File: config.mk
export PLATFORM = asap7
export DESIGN_NAME = pipelined_barrel_shifter
export DESIGN_NICKNAME = d
export VERILOG_FILES = /design/src/rtl/pipelined_barrel_shifter.sv
export SDC_FILE = /design/constraint.sdc
export NUM_CORES = 1
export LEC_CHECK = 0
export BUFFER_PORTS_ARGS = -buffer_cell BUFx2_ASAP7_75t_R
export CORE_MARGIN = 2
export CORE_UTILIZATION = 50
export CORNER = TC
export DETAILED_ROUTE_END_ITERATION = 6
export PLACE_DENSITY_LB_ADDON = 0.2
export SETUP_SLACK_MARGIN = 30.0
export SYNTH_ARGS = -nofsm -noshare
export SYNTH_HDL_FRONTEND = slang
export SYNTH_SLANG_ARGS = --single-unit
File: constraint.sdc
# times in ps, capacitances in fF
create_clock -name CLK -period 205 [get_ports CLK]
set_input_delay 20.5 -clock CLK [delete_from_list [all_inputs] [get_ports CLK]]
set_output_delay 20.5 -clock CLK [all_outputs]
set_load 5 [all_outputs]
File: src/rtl/pipelined_barrel_shifter.sv
// Pipelined LSL/LSR/ASR/ROR barrel shifter with one stage per shift-amount bit
// and a valid/ready handshake whose ready chain lets bubbles collapse.
module pipelined_barrel_shifter #(
    parameter int WIDTH = 8,
    localparam int SW = $clog2(WIDTH)
) (
    input  logic             CLK,
    input  logic             RESETN,
    input  logic [WIDTH-1:0] I,
    input  logic [SW-1:0]    S,
    input  logic [1:0]       OP,
    input  logic             I_VALID,
    output logic             I_READY,
    output logic [WIDTH-1:0] O,
    output logic             O_VALID,
    input  logic             O_READY
);

    // The last stage never needs the shift amount or mode, so only SW-1 stages carry them.
    localparam int NCTL = (SW > 1) ? SW - 1 : 1;

    logic [SW-1:0]    valid_q;
    logic [WIDTH-1:0] data_q [SW];
    logic [SW-1:0]    s_q    [NCTL];
    logic [1:0]       op_q   [NCTL];

    logic [SW:0]      ready;
    logic [SW-1:0]    in_valid;
    logic [WIDTH-1:0] in_data [SW];
    logic [SW-1:0]    in_s    [SW];
    logic [1:0]       in_op   [SW];
    logic [WIDTH-1:0] shifted [SW];

    function automatic logic [WIDTH-1:0] shift_pow2(input logic [WIDTH-1:0] d,
                                                    input logic [1:0] op,
                                                    input int k);
        int amt;
        amt = 1 << k;
        case (op)
            2'b00:   return d << amt;
            2'b01:   return d >> amt;
            2'b10:   return WIDTH'($signed(d) >>> amt);
            default: return (d >> amt) | (d << (WIDTH - amt));
        endcase
    endfunction

    always_comb begin
        in_valid[0] = I_VALID;
        in_data[0]  = I;
        in_s[0]     = S;
        in_op[0]    = OP;
        for (int k = 1; k < SW; k++) begin
            in_valid[k] = valid_q[k-1];
            in_data[k]  = data_q[k-1];
            in_s[k]     = s_q[k-1];
            in_op[k]    = op_q[k-1];
        end

        ready[SW] = O_READY;
        for (int k = SW - 1; k >= 0; k--) begin
            ready[k] = !valid_q[k] | ready[k+1];
        end

        for (int k = 0; k < SW; k++) begin
            shifted[k] = in_s[k][0] ? shift_pow2(in_data[k], in_op[k], k) : in_data[k];
        end
    end

    always_ff @(posedge CLK) begin
        if (!RESETN) begin
            valid_q <= '0;
            for (int k = 0; k < SW; k++) begin
                data_q[k] <= '0;
            end
            for (int k = 0; k < NCTL; k++) begin
                s_q[k]  <= '0;
                op_q[k] <= '0;
            end
        end else begin
            for (int k = 0; k < SW; k++) begin
                if (ready[k]) begin
                    valid_q[k] <= in_valid[k];
                    if (in_valid[k]) begin
                        data_q[k] <= shifted[k];
                    end
                end
            end
            // Remaining shift bits move down one position so each stage reads bit 0.
            for (int k = 0; k < SW - 1; k++) begin
                if (ready[k] && in_valid[k]) begin
                    s_q[k]  <= in_s[k] >> 1;
                    op_q[k] <= in_op[k];
                end
            end
        end
    end

    assign I_READY = ready[0];
    assign O       = data_q[SW-1];
    assign O_VALID = valid_q[SW-1];

endmodule
Word-level counts from Yosys, hierarchy flattened
Memories as Yosys holds them, arrays and structs flattened.
Index checks and enable logic that the tools add are counted.
Operators by class
  eq/ne operators: 6
  multiplexer cells: 32
  bitwise gates (word level): 13
  reduce and logical (&&, ||, !) cells: 8
Operators by type and width (number)
  one-hot mux 8 bit (3 select lines): 3
  two-way mux 8 bit: 6
  two-way mux 1 bit: 19
  bitwise OR 1 bit: 10
  two-way mux 2 bit: 4
  bitwise OR 4 x 8 -> 8 bit: 1
  bitwise OR 6 x 8 -> 8 bit: 1
  bitwise OR 7 x 8 -> 8 bit: 1
  == test 2 x 1 -> 1 bit (second input constant): 3
  == test 2 bit (second input constant): 3
  logical NOT 2 bit: 3
  logical NOT 1 bit: 3
  logical AND 1 bit: 2
Storage, ports and cells
  flip-flop bits (word level): 3
  bits in writable memories: 32
  bits of input ports: 17
  output and inout bits: 10
  word-level logic and storage cells: 65
  memories kept: 3
Memories
  data_q: depth 3, bits a word 8, rd ports 3, clocked after memory_dff 0, write ports 3, line 23  | logic [WIDTH-1:0] data_q [SW];
  op_q: depth 2, bits a word 2, rd ports 2, clocked after memory_dff 0, write ports 2, line 25  | logic [1:0] op_q [NCTL];
  s_q: depth 2, bits a word 2, rd ports 2, clocked after memory_dff 0, write ports 2, line 24  | logic [SW-1:0] s_q [NCTL];

Depth between registers and ports, before layout
Gate-level depths: netlist of the first run.
  word-level depth: 9
  mapped depth: 6
  gate-level depth less buffers: 4

Worst setup path before layout of the first run
No wires, ideal clock.
  kind: reg-to-reg
  from: register valid_q[0]
  to: memory s_q[0][0] in the netlist's numbering
  library setup time: 17.2 ps
  arrival: 211.5 ps
  data required time: 187.8 ps
  setup slack: -23.6 ps
  stages on the path, launching flop included: 7
  path buffers: 2
  period minus slack after synthesis: 228.6 ps
  cells stage by stage: DFFHQNx1 OR4x1 BUFx6f NAND2x2 BUFx6f AND3x1 AO21x2
RTL lines
  from (decl): line 22  | logic [SW-1:0] valid_q;
  from (signal, indexed assignment): line 82  | valid_q[k] <= in_valid[k];
  to (decl): line 24

Worst setup path after layout of the first run
  from: register valid_q[0]
  to: output I_READY
Between the ends
  word-level cells in the longest chain between the ends: 2
Ends and longest elaborated chain
  logical NOT 1 bit: line 61  | ready[k] = !valid_q[k] | ready[k+1];
  bitwise OR 1 bit: line 61
  to (decl): line 13  | output logic I_READY,
Every way passes these cells.

==> results of run 1 <==
[worst min-delay path by stage]
| stage | startpoint | endpoint | slack [ps] | cells past startpoint |
|---|---|---|---|---|
| after global placement | S[2] | s_q[0][1] | 49 | 2 |
| after global routing | I_VALID | valid_q[0] | 2 | 3 |
| after floorplan | I_VALID | valid_q[0] | 31 | 1 |
| after detailed placement | S[1] | s_q[0][0] | 49 | 2 |
| after CTS | OP[0] | op_q[0][0] | 0.3 | 2 |
| final | S[2] | s_q[0][1] | 5 | 3 |
[layer usage]
metal	vias to the layer above	part of all wire [%]	track usage, %
M4	13	7.6	2.54
M3	90	50	9.38
M1	873	-	-
M5	0	2.2	1.13
M6	0	0	0
M7	-	0	0
M2	1071	40	9.66
[worst reg2reg max path, stage delays in order, from the launching register on]
cell	delay [ps]
DFFHQNx1	58
OR4x1	48
BUFx6f	24
BUFx3	20
OA211x2	34
AO32x1	31
[flip-flops by register name (all words and copies together) (netlist names)]
| name | flops |
|---|---|
| op_q | 4 |
| s_q | 3 |
| valid_q | 3 |
| data_q | 24 |
[synthesized netlist by cell type (4+ instances only)]
| master | count |
|---|---|
| OAI21x1 | 7 |
| OA21x2 | 13 |
| OR2x2 | 7 |
| AO21x1 | 18 |
| DFFHQNx1 | 34 |
| AO22x1 | 12 |
| AO221x1 | 4 |
| AOI211x1 | 4 |
| AND2x2 | 4 |
| OA211x2 | 9 |
| BUFx2 | 15 |
| OR3x1 | 10 |
| NOR2x1 | 5 |
| AO32x1 | 11 |
| AO21x2 | 4 |
| NAND2x1 | 9 |
| AND3x1 | 10 |
| INVx1 | 39 |
[stage by stage]
stage | TNS [ps] | total power, mW | cells | setup WS [ps] | instance area, µm²
final | -61.7 | 0.437 | 323 | -17.0 | 34.0
after global routing | -126 | 0.449 | 323 | -25.5 | 34.0
after CTS | -19.7 | 0.436 | 320 | -18.2 | 33.4
after detailed placement | 0 | 0.305 | 303 | 0.679 | 31.1
after global placement | 0 | 0.304 | 303 | 2.79 | 31.1
after floorplan | -145 | 0.290 | 229 | -21.6 | 28.2
[cells by family (layout without fill, tap and decap cells)]
group,after synthesis,after routing,synth area share (%)
buffers and inverters,60,99,12.7
and+or+nand+nor,50,51,16.6
AOI/OAI and AO/OA,85,85,35.1
DFF,34,34,35.7
[power groups by stage]
stage	clock network (mW)	logic (mW)	registers, mW
3_3_place_gp	0	0.0806	0.223
3_5_place_dp	0	0.0811	0.224
4_1_cts	0.136	0.0852	0.215
2_1_floorplan	0	0.0665	0.223
5_1_grt	0.142	0.0916	0.215
6_report	0.135	0.0873	0.215
[layout make-up]
| cell class | instances | area [µm²] |
|---|---|---|
| repair buffers | 52 | 4.77 |
| clock inverters | 1 | 0.0729 |
| flip-flops and latches | 34 | 9.91 |
| well taps | 54 | 1.57 |
| multi-input cells | 136 | 15.1 |
| clock buffers | 7 | 0.773 |
| fillers | 298 | 19.9 |
| inverters | 39 | 1.79 |
[repair_timing]
item,in CTS,in global routing
pin swaps,20,16
cloned,1,0
gates resized for setup,14,16
endpoints found under the hold margin,4,1
setup buffers,4,2
endpoints found under the setup margin,29,41
hold buffers,4,1
==> out/qor.csv, run 1 <==
stage,metric,value,unit
status,outcome,finished with violations,
status,failing checks,setup timing,
yosys,"area leader, netlist",DFFHQNx1,
setup_path,CP bufs+invs,2,
floorplan,Die Y,11.5,µm
pwr,Comb pwr share,20.0,%
grt,number of global-route vias before repair,1859,
sta,Slew headroom,82.2,%
clock_tree,CTS tree,built,
floorplan,row count,27,
pwr,register share of total power,49.2,%
floorplan,initial core utilization,51.6,%
final_layout,"commonest non-fill, non-tap cell in the layout",INVx1,
place,Post-DP HPWL,397,µm
setup_path,"Data arrival, critical path",202,ps
detailed_routing,drt first pass iters,4,
final_layout,Nets,285,
setup_path,R2R depth,5,
pwr,Peak VDD IR,3.35,mV
setup_path,"setup slack, reg-to-reg",-11,ps
sta,"Setup violations, final",10,
grt,largest net degree at the start of global routing,15,
yosys,post-synthesis sequential area ratio,35.7,%
final_layout,share of post-route cells with drive strength above 1,40.5,%
yosys,largest cells by area after synthesis,"DFFHQNx1 (36%), INVx1 (6.1%), AO21x1 (5.7%), AO22x1 (5.7%), OA21x2 (4.8%)",
yosys,Yosys cell types,26,
floorplan,I/O Pins,27,
setup_path,Critical path origin,valid_q[0],
setup_path,Crit path depth,3,
setup_path,Startpoint Class,flop,
floorplan,total die area,131,µm²
sta,RSZ-0062 raised after global routing,yes,
detailed_routing,routed wire length,503,µm
flow_run,max cap viols,0,
detailed_routing,WL/cell,1.56,µm
clock_tree,Clock transition at path regs,31,ps
sta,Final Hold Viols,0,
final_layout,"commonest cells after routing, fill and taps aside","INVx1 (35), DFFHQNx1 (34), BUFx2 (26)",
detailed_routing,M4 Wirelength,38,µm
place,Port Buffers,26,
yosys,Avg Inst Size Synth,0.121,µm²
detailed_routing,DR vias/cell,6.34,
sta,Final Skew,4.73,ps
detailed_routing,DRT M2 WL,203,µm
yosys,yosys warns,1,
final_layout,antenna cells,0,
grt,GRT overflow,0,
sta,part of the cycle the worst path needs,108,%
final_layout,Util after Layout,63.0,%
sta,worst hold margin,5.06,ps
yosys,Syn Inst Count,229,
grt,first-pass GRT wire length,832,µm
clock_tree,worst skew pair latency,53,ps
setup_path,Setup crit end kind,output port,
clock_tree,CTS sink cnt,34,
yosys,Async SR Flop Fraction,0,%
setup_path,Worst path top cell family by delay,flip-flops,
setup_path,critical path class,reg2out,
setup_path,Crit-path slowest cell,DFFHQNx1,
clock_tree,H-Tree Depth,2,
sta,fin crit period,222,ps
floorplan,Die Wd,11.5,µm
yosys,synthesized flop and latch total,34,
setup_path,FF-to-FF End,data_q[0][2],
sta,Max Slew Vio Count,0,
pwr,Psw,118,µW
final_layout,Layout area overhead,22.2,%
pwr,Pint,319,µW
grt,global-route usage over all layers,4.68,%
place,gpl congestion,0.542,
detailed_routing,DRC errors left,0,
sta,fin worst setup slack,-17.0,ps
detailed_routing,wire length on M3,249,µm
pwr,leakage power,32.4,nW
pwr,Clock power frac,30.9,%
setup_path,Worst setup endpoint,I_READY,
detailed_routing,Routed Antenna Nets,0,
detailed_routing,routed via count,2047,
yosys,most used flip-flop cell after synthesis,DFFHQNx1,
sta,Max Fclk,4.50,GHz
pwr,Cell Pwr Density,12900,nW/µm²
setup_path,Crit path required time,185,ps
setup_path,CP max FO,5,
sta,Worst-Margin Slew,56.8,ps
setup_path,crit-path max cell delay,58,ps
yosys,post-synth top area share,35.7,%
setup_path,R2R Path Start,valid_q[0],
setup_path,CP Cell Sequence,OR4x1 -> BUFx6f -> BUFx12f,
yosys,Post-Syn Area,27.8,µm²
floorplan,core area,53.9,µm²
clock_tree,total CTS buffers,5,
detailed_routing,First DRT Iteration DRCs,74,
min_path,worst hold path type,in2reg,
pwr,switching part of the total power,27.0,%
clock_tree,Max clock buf depth,2,
yosys,Synth Net Count,246,
clock_tree,Clock Tree Root,BUFx2,
No activity file was read; power rests on OpenSTA's default activity.
==> inputs of run 2 (changes only) <==
--- a/config.mk
+++ b/config.mk
@@ -6,11 +6,13 @@
 export NUM_CORES = 1
 export LEC_CHECK = 0
 export BUFFER_PORTS_ARGS = -buffer_cell BUFx2_ASAP7_75t_R
+export CAP_MARGIN = 15
 export CORE_MARGIN = 2
 export CORE_UTILIZATION = 50
 export CORNER = TC
 export DETAILED_ROUTE_END_ITERATION = 6
 export PLACE_DENSITY_LB_ADDON = 0.2
+export REMOVE_ABC_BUFFERS = 1
 export SETUP_SLACK_MARGIN = 30.0
 export SYNTH_ARGS = -nofsm -noshare
 export SYNTH_HDL_FRONTEND = slang
==> constraint.sdc (replaced) <==
# times in ps, capacitances in fF
create_clock -name CLK -period 205 [get_ports CLK]
set_input_delay 20.5 -clock CLK [delete_from_list [all_inputs] [get_ports CLK]]
set_output_delay 20.5 -clock CLK [all_outputs]
set_load 1 [all_outputs]
==> run 2 against run 1 <==
  * The run still ends with setup timing unresolved
  * Cell area fell by 3.1%
  * First-iteration DRC count fell by 12%
  * Count of clock-buffer cells in the layout decreased by 1
  * Core utilization shrank 1.9 points
  * Non-clock buffer count fell by 3
  * Critical path type unchanged
==> out/qor.csv, run 2 (synthesis results as in run 1) <==
stage,metric,value,unit,change
final_layout,Largest regs,"data_q x24, op_q x4",,
sta,"Setup violations, final",7,,-3
clock_tree,H-Tree Depth,2,,unchanged
setup_path,R2R Path Start,valid_q[0],,
detailed_routing,First DRT Iteration DRCs,65,,-12%
floorplan,I/O Pins,27,,unchanged
grt,first-pass GRT wire length,868,µm,+4.3%
min_path,WHS Path Cells,2,,-1
grt,number of global-route vias before repair,1890,,+1.7%
status,failing checks,setup timing,,
floorplan,Die Y,11.5,µm,unchanged
sta,fin crit period,215,ps,-7.26 ps
sta,RSZ-0062 raised after global routing,yes,,
final_layout,share of post-route cells with drive strength above 1,39.8,%,-0.75 points
sta,setup TNS,-37.5,ps,+24.2 ps
detailed_routing,routed wire length,521,µm,+3.6%
detailed_routing,DR vias/cell,6.45,,+1.8%
detailed_routing,routed via count,2052,,+0.24%
final_layout,"commonest non-fill, non-tap cell in the layout",INVx1,,
place,Port Buffers,26,,unchanged
setup_path,Crit path required time,185,ps,about the same
setup_path,FF-to-FF End,s_q[0][1],,
place,placed cells,300,,-0.99%
grt,largest net degree at the start of global routing,14,,-1
sta,worst hold margin,3.94,ps,-1.12 ps
setup_path,critical path class,reg2out,,
clock_tree,worst skew pair latency,50,ps,-2 ps
final_layout,antenna cells,0,,unchanged
setup_path,Setup crit end kind,output port,,
setup_path,CP Cell Sequence,OR4x2 -> BUFx3 -> BUFx6f,,
final_layout,Final Non-Filler Cells,318,,-1.5%
min_path,Worst Hold Path EP,op_q[0][0],,
detailed_routing,DRT M2 WL,196,µm,-3.4%
detailed_routing,M4 Wirelength,42,µm,+11%
detailed_routing,Routed Antenna Nets,0,,unchanged
floorplan,row count,27,,unchanged
clock_tree,Clock Tree Root,BUFx2,,
min_path,Hold Path Origin,OP[0],,
pwr,Cell Pwr Density,12000,nW/µm²,-6.7%
clock_tree,Max clock buf depth,2,,unchanged
place,gpl congestion,0.545,,+0.55%
grt,GRT overflow,0,,unchanged
final_layout,Nets,282,,-1.1%
clock_tree,CTS tree,built,,
setup_path,Crit-path slowest cell,DFFHQNx1,,
final_layout,max reg flops,24,,unchanged
floorplan,initial core utilization,51.6,%,unchanged
sta,part of the cycle the worst path needs,105,%,-3.5 points
sta,Worst-Margin Slew,61.9,ps,+5.12 ps
setup_path,Startpoint Class,flop,,
place,Post-DP HPWL,401,µm,+1.0%
clock_tree,total CTS buffers,5,,unchanged
detailed_routing,DRC errors left,0,,unchanged
pwr,Design Power,395,µW,-9.6%
detailed_routing,drt first pass iters,3,,-1
sta,Slew headroom,80.6,%,-1.6 points
sta,Final Skew,4.13,ps,-0.604 ps
sta,Max Slew Vio Count,0,,unchanged
floorplan,Die Wd,11.5,µm,unchanged
final_layout,Layout area overhead,18.5,%,
clock_tree,Clock transition at path regs,29,ps,-3 ps
final_layout,"commonest cells after routing, fill and taps aside","INVx1 (35), BUFx2 (33), DFFHQNx1 (33)",,
final_layout,Util after Layout,61.1,%,-1.9 points
sta,Max Fclk,4.66,GHz,+3.4%
detailed_routing,WL/cell,1.64,µm,+5.2%
floorplan,total die area,131,µm²,unchanged
final_layout,register bank with the most flops,data_q,,
grt,global-route usage over all layers,4.89,%,+0.21 points
flow_run,max cap viols,0,,unchanged
setup_path,crit-path max cell delay,57,ps,about the same
detailed_routing,wire length on M3,269,µm,+8.0%
sta,Final Hold Viols,0,,unchanged
min_path,worst hold path type,in2reg,,
setup_path,"setup slack, reg-to-reg",-8,ps,+3 ps
sta,fin worst setup slack,-9.79,ps,+7.26 ps
pwr,Peak VDD IR,3.12,mV,-6.6%
floorplan,core area,53.9,µm²,unchanged
setup_path,"Data arrival, critical path",194,ps,-7 ps
setup_path,CP max FO,2,,-3
setup_path,R2R depth,5,,unchanged
status,outcome,finished with violations,,
pwr,leakage power,29.5,nW,-9.0%
clock_tree,CTS sink cnt,34,,unchanged
## run 2: changes by cell type in the layout (fill, tap and decap cells not counted), sizes merged
cell	delta
INV	-1
BUF	-4
## run 2: routing by layer
layer / GRT usage (%) / up-vias / share of wire [%]
M1: - / 864 / -
M4: 2.27 / 13 / 8.1
M6: 0 / 0 / 0
M7: 0 / - / 0
M2: 9.55 / 1090 / 38
M5: 1.47 / 0 / 2.3
M3: 10.3 / 85 / 52
## run 2: area by class of cell
| class | instances | area, µm² |
|---|---|---|
| clock buffer | 6 | 0.481 |
| fill | 301 | 21.0 |
| inverter | 39 | 1.76 |
| multi-input combinational | 136 | 15.1 |
| sequential | 34 | 9.93 |
| tap | 54 | 1.57 |
| timing repair buffer | 49 | 4.11 |
## run 2: what timing repair did
item,4_1_cts,5_1_grt
setup buffers,6,0
hold endpoints to repair,5,0
resized for setup,16,3
hold buffers,4,0
cloned,2,0
pin swaps,33,14
setup endpoints to repair,34,34
## run 2: how the worst max path moves through the flow
stage	slack, ps	cells past startpoint	start	to
after floorplan	-24	4	valid_q[0]	op_q[0][0]
after global placement	-5	4	valid_q[0]	op_q[0][0]
after detailed placement	-7	4	valid_q[0]	data_q[0][7]
after CTS	-12	3	valid_q[0]	I_READY
after global routing	-18	3	valid_q[0]	I_READY
final	-10	3	valid_q[0]	I_READY
## run 2: worst max-delay path, delay by kind of cell (launching register included)
family                 cells  cell delay [ps]
flip-flops                 1               57
AND/OR/NAND/NOR            1               49
buffers and inverters      2               38
## run 2: stage by stage
| step | area [µm²] | setup WS (ps) |
|---|---|---|
| after floorplan | 26.0 | -24.1 |
| after global placement | 30.6 | -5.45 |
| after detailed placement | 30.6 | -7.35 |
| after CTS | 32.8 | -12.4 |
| after global routing | 32.9 | -17.8 |
| final | 32.9 | -9.79 |
## run 2: report_power, final
part | switching (mW) | internal (mW)
clock network | 0.0600 | 0.0339
registers | 0.00856 | 0.207
logic | 0.0412 | 0.0444
==> inputs of run 3 (changes only) <==
--- a/config.mk
+++ b/config.mk
@@ -7,8 +7,10 @@
 export LEC_CHECK = 0
 export BUFFER_PORTS_ARGS = -buffer_cell BUFx2_ASAP7_75t_R
 export CAP_MARGIN = 15
+export CELL_PAD_IN_SITES_DETAIL_PLACEMENT = 1
+export CELL_PAD_IN_SITES_GLOBAL_PLACEMENT = 2
 export CORE_MARGIN = 2
-export CORE_UTILIZATION = 50
+export CORE_UTILIZATION = 33
 export CORNER = TC
 export DETAILED_ROUTE_END_ITERATION = 6
 export PLACE_DENSITY_LB_ADDON = 0.2
==> run 3 against run 2 <==
  * The run still ends with setup timing unresolved
  * Critical path depth up 2
  * Register-to-register slack got worse by 4 ps
  * Clock skew increased by 0.25 ps
  * Highest routed layer unchanged
  * Largest cell class unchanged
==> out/qor.csv, run 3 (synthesis results as in run 1) <==
stage,metric,value,unit,change
clock_tree,worst skew pair latency,52,ps,+2 ps
grt,global-route usage over all layers,4.07,%,-0.82 points
status,outcome,finished with violations,,
place,Post-DP HPWL,457,µm,+14%
sta,Final Hold Viols,0,,unchanged
final_layout,share of post-route cells with drive strength above 1,38.6,%,-1.2 points
place,Port Buffers,26,,unchanged
detailed_routing,Routed Antenna Nets,0,,unchanged
min_path,worst hold path type,in2reg,,
grt,GRT overflow,0,,unchanged
final_layout,antenna cells,0,,unchanged
pwr,Cell Pwr Density,12700,nW/µm²,+5.8%
setup_path,"Data arrival, critical path",267,ps,+73 ps
floorplan,initial core utilization,34.2,%,-17 points
floorplan,Die Y,13.2,µm,+15%
floorplan,Die Wd,13.2,µm,+15%
clock_tree,CTS sink cnt,34,,unchanged
sta,Slew headroom,82.2,%,+1.6 points
setup_path,R2R depth,5,,unchanged
detailed_routing,First DRT Iteration DRCs,22,,-66%
floorplan,I/O Pins,27,,unchanged
pwr,Peak VDD IR,2.03,mV,-35%
grt,largest net degree at the start of global routing,14,,unchanged
setup_path,critical path class,reg2reg,,
final_layout,"commonest cells after routing, fill and taps aside","INVx1 (36), BUFx2 (35), DFFHQNx1 (34)",,
final_layout,Layout fillers,523,,+74%
pwr,register share of total power,50.5,%,-4.1 points
place,gpl congestion,0.543,,-0.29%
setup_path,Crit path required time,256,ps,+72 ps
setup_path,R2R Path Start,valid_q[0],,
min_path,Hold Path Origin,S[1],,
clock_tree,total CTS buffers,5,,unchanged
floorplan,total die area,174,µm²,+32%
detailed_routing,drt first pass iters,3,,unchanged
setup_path,"setup slack, reg-to-reg",-11,ps,-4 ps
detailed_routing,DRC errors left,0,,unchanged
setup_path,FF-to-FF End,data_q[0][4],,
sta,fin worst setup slack,-11.2,ps,-1.41 ps
final_layout,Largest regs,"data_q x24, op_q x4",,
sta,RSZ-0062 raised after global routing,yes,,
min_path,WHS Path Cells,3,,+1
clock_tree,Max clock buf depth,2,,unchanged
final_layout,Layout area overhead,20.5,%,
setup_path,CP max FO,8,,+6
sta,Max Slew Vio Count,0,,unchanged
sta,Final Skew,4.38,ps,+0.255 ps
pwr,Clock power frac,29.2,%,+5.4 points
floorplan,row count,33,,+22%
sta,Worst-Margin Slew,57.0,ps,-4.96 ps
setup_path,Setup crit end kind,flop,,
grt,first-pass GRT wire length,949,µm,+9.3%
pwr,leakage power,29.9,nW,+1.4%
detailed_routing,DR vias/cell,6.00,,-7.0%
clock_tree,Clock transition at path regs,33,ps,+4 ps
sta,"Setup violations, final",7,,unchanged
pwr,Comb pwr share,20.3,%,-1.4 points
detailed_routing,routed wire length,575,µm,+10%
detailed_routing,routed via count,1999,,-2.6%
setup_path,Startpoint Class,flop,,
clock_tree,H-Tree Depth,2,,unchanged
clock_tree,CTS tree,built,,
sta,Max Fclk,4.63,GHz,-0.65%
final_layout,Nets,283,,+0.35%
place,placed cell areas,31.0,µm²,+1.1%
final_layout,max reg flops,24,,unchanged
pwr,switching part of the total power,27.0,%,-0.74 points
status,failing checks,setup timing,,
pwr,Psw,115,µW,+4.8%
final_layout,"commonest non-fill, non-tap cell in the layout",INVx1,,
min_path,Worst Hold Path EP,s_q[0][0],,
sta,worst hold margin,4.21,ps,+0.271 ps
final_layout,fin area,33.5,µm²,+1.7%
grt,number of global-route vias before repair,2017,,+6.7%
sta,part of the cycle the worst path needs,105,%,+0.69 points
flow_run,max cap viols,0,,unchanged
final_layout,register bank with the most flops,data_q,,
floorplan,core area,81.3,µm²,+51%
sta,fin crit period,216,ps,+1.41 ps
clock_tree,Clock Tree Root,BUFx2,,
detailed_routing,WL/cell,1.73,µm,+5.4%
pwr,Pint,310,µW,+8.8%
## run 3: changes by cell type in the layout (fill, tap and decap cells not counted), moves of 2 or more
cell,before,now
BUFx2,33,35
NOR2x2,3,0
INVx2,4,2
NOR2x1,2,5
## run 3: per-layer routing
layer | up-vias | wire [µm] | global-route usage [%]
M1 | 868 | - | -
M2 | 1067 | 235 | 7.95
M3 | 47 | 291 | 8.65
M4 | 17 | 27 | 1.45
M5 | 0 | 20 | 1.65
M6 | 0 | 0 | 0
M7 | - | 0 | 0
## run 3: through the flow
step                TNS, ps  setup WS (ps)  util, %  power (mW)  cells
floorplan              -202          -24.1        -       0.277    208
global placement          0           5.04     38.1       0.303    312
detailed placement        0           2.51     38.1       0.303    312
CTS                   -72.5          -11.2     40.9       0.428    331
global route           -116          -17.8     41.2       0.439    333
finish                -69.2          -11.2     41.2       0.425    333
## run 3: power by group through the flow
| stage | sequential [mW] | combinational, mW | clock, mW |
|---|---|---|---|
| after global placement | 0.223 | 0.0793 | 0 |
| after CTS | 0.215 | 0.0858 | 0.127 |
| after detailed placement | 0.224 | 0.0793 | 0 |
| after global routing | 0.215 | 0.0916 | 0.132 |
| after floorplan | 0.227 | 0.0503 | 0 |
| final | 0.215 | 0.0863 | 0.124 |
## run 3: repair_timing
item / CTS / global route
cloned: 1 / 0
setup buffers: 5 / 2
endpoints found under the setup margin: 29 / 34
hold endpoints to repair: 6 / 0
hold buffers: 5 / 0
resized for setup: 12 / 4
pin swaps: 20 / 15
## run 3: critical path, cell delays in order, from the launching register on
cell and delay (ps):
DFFHQNx1 58, OR4x1 44, BUFx3 23, BUFx3 23
OA211x2 37, AO32x1 30
## run 3: cell type report
cell class              instances  area, µm²  share of cell area (%)
multi-input cells             136       14.9                    44.5
inverters                      39       1.76                    5.27
well taps                      66       1.92                    5.74
flip-flops and latches         34       9.91                    29.6
repair buffers                 50       4.24                    12.7
clock buffers                   8      0.758                    2.26
## run 3: how the worst max path moves through the flow
stage                     startpoint      endpoint  slack, ps  depth (start not counted)
after floorplan           valid_q[0]    op_q[0][0]        -24                          4
after global placement    valid_q[0]  data_q[0][4]          5                          4
after detailed placement  valid_q[0]  data_q[0][4]          3                          4
after CTS                 valid_q[2]       I_READY        -11                          3
after global routing      valid_q[0]       I_READY        -18                          3
final                     valid_q[0]  data_q[0][4]        -11                          5
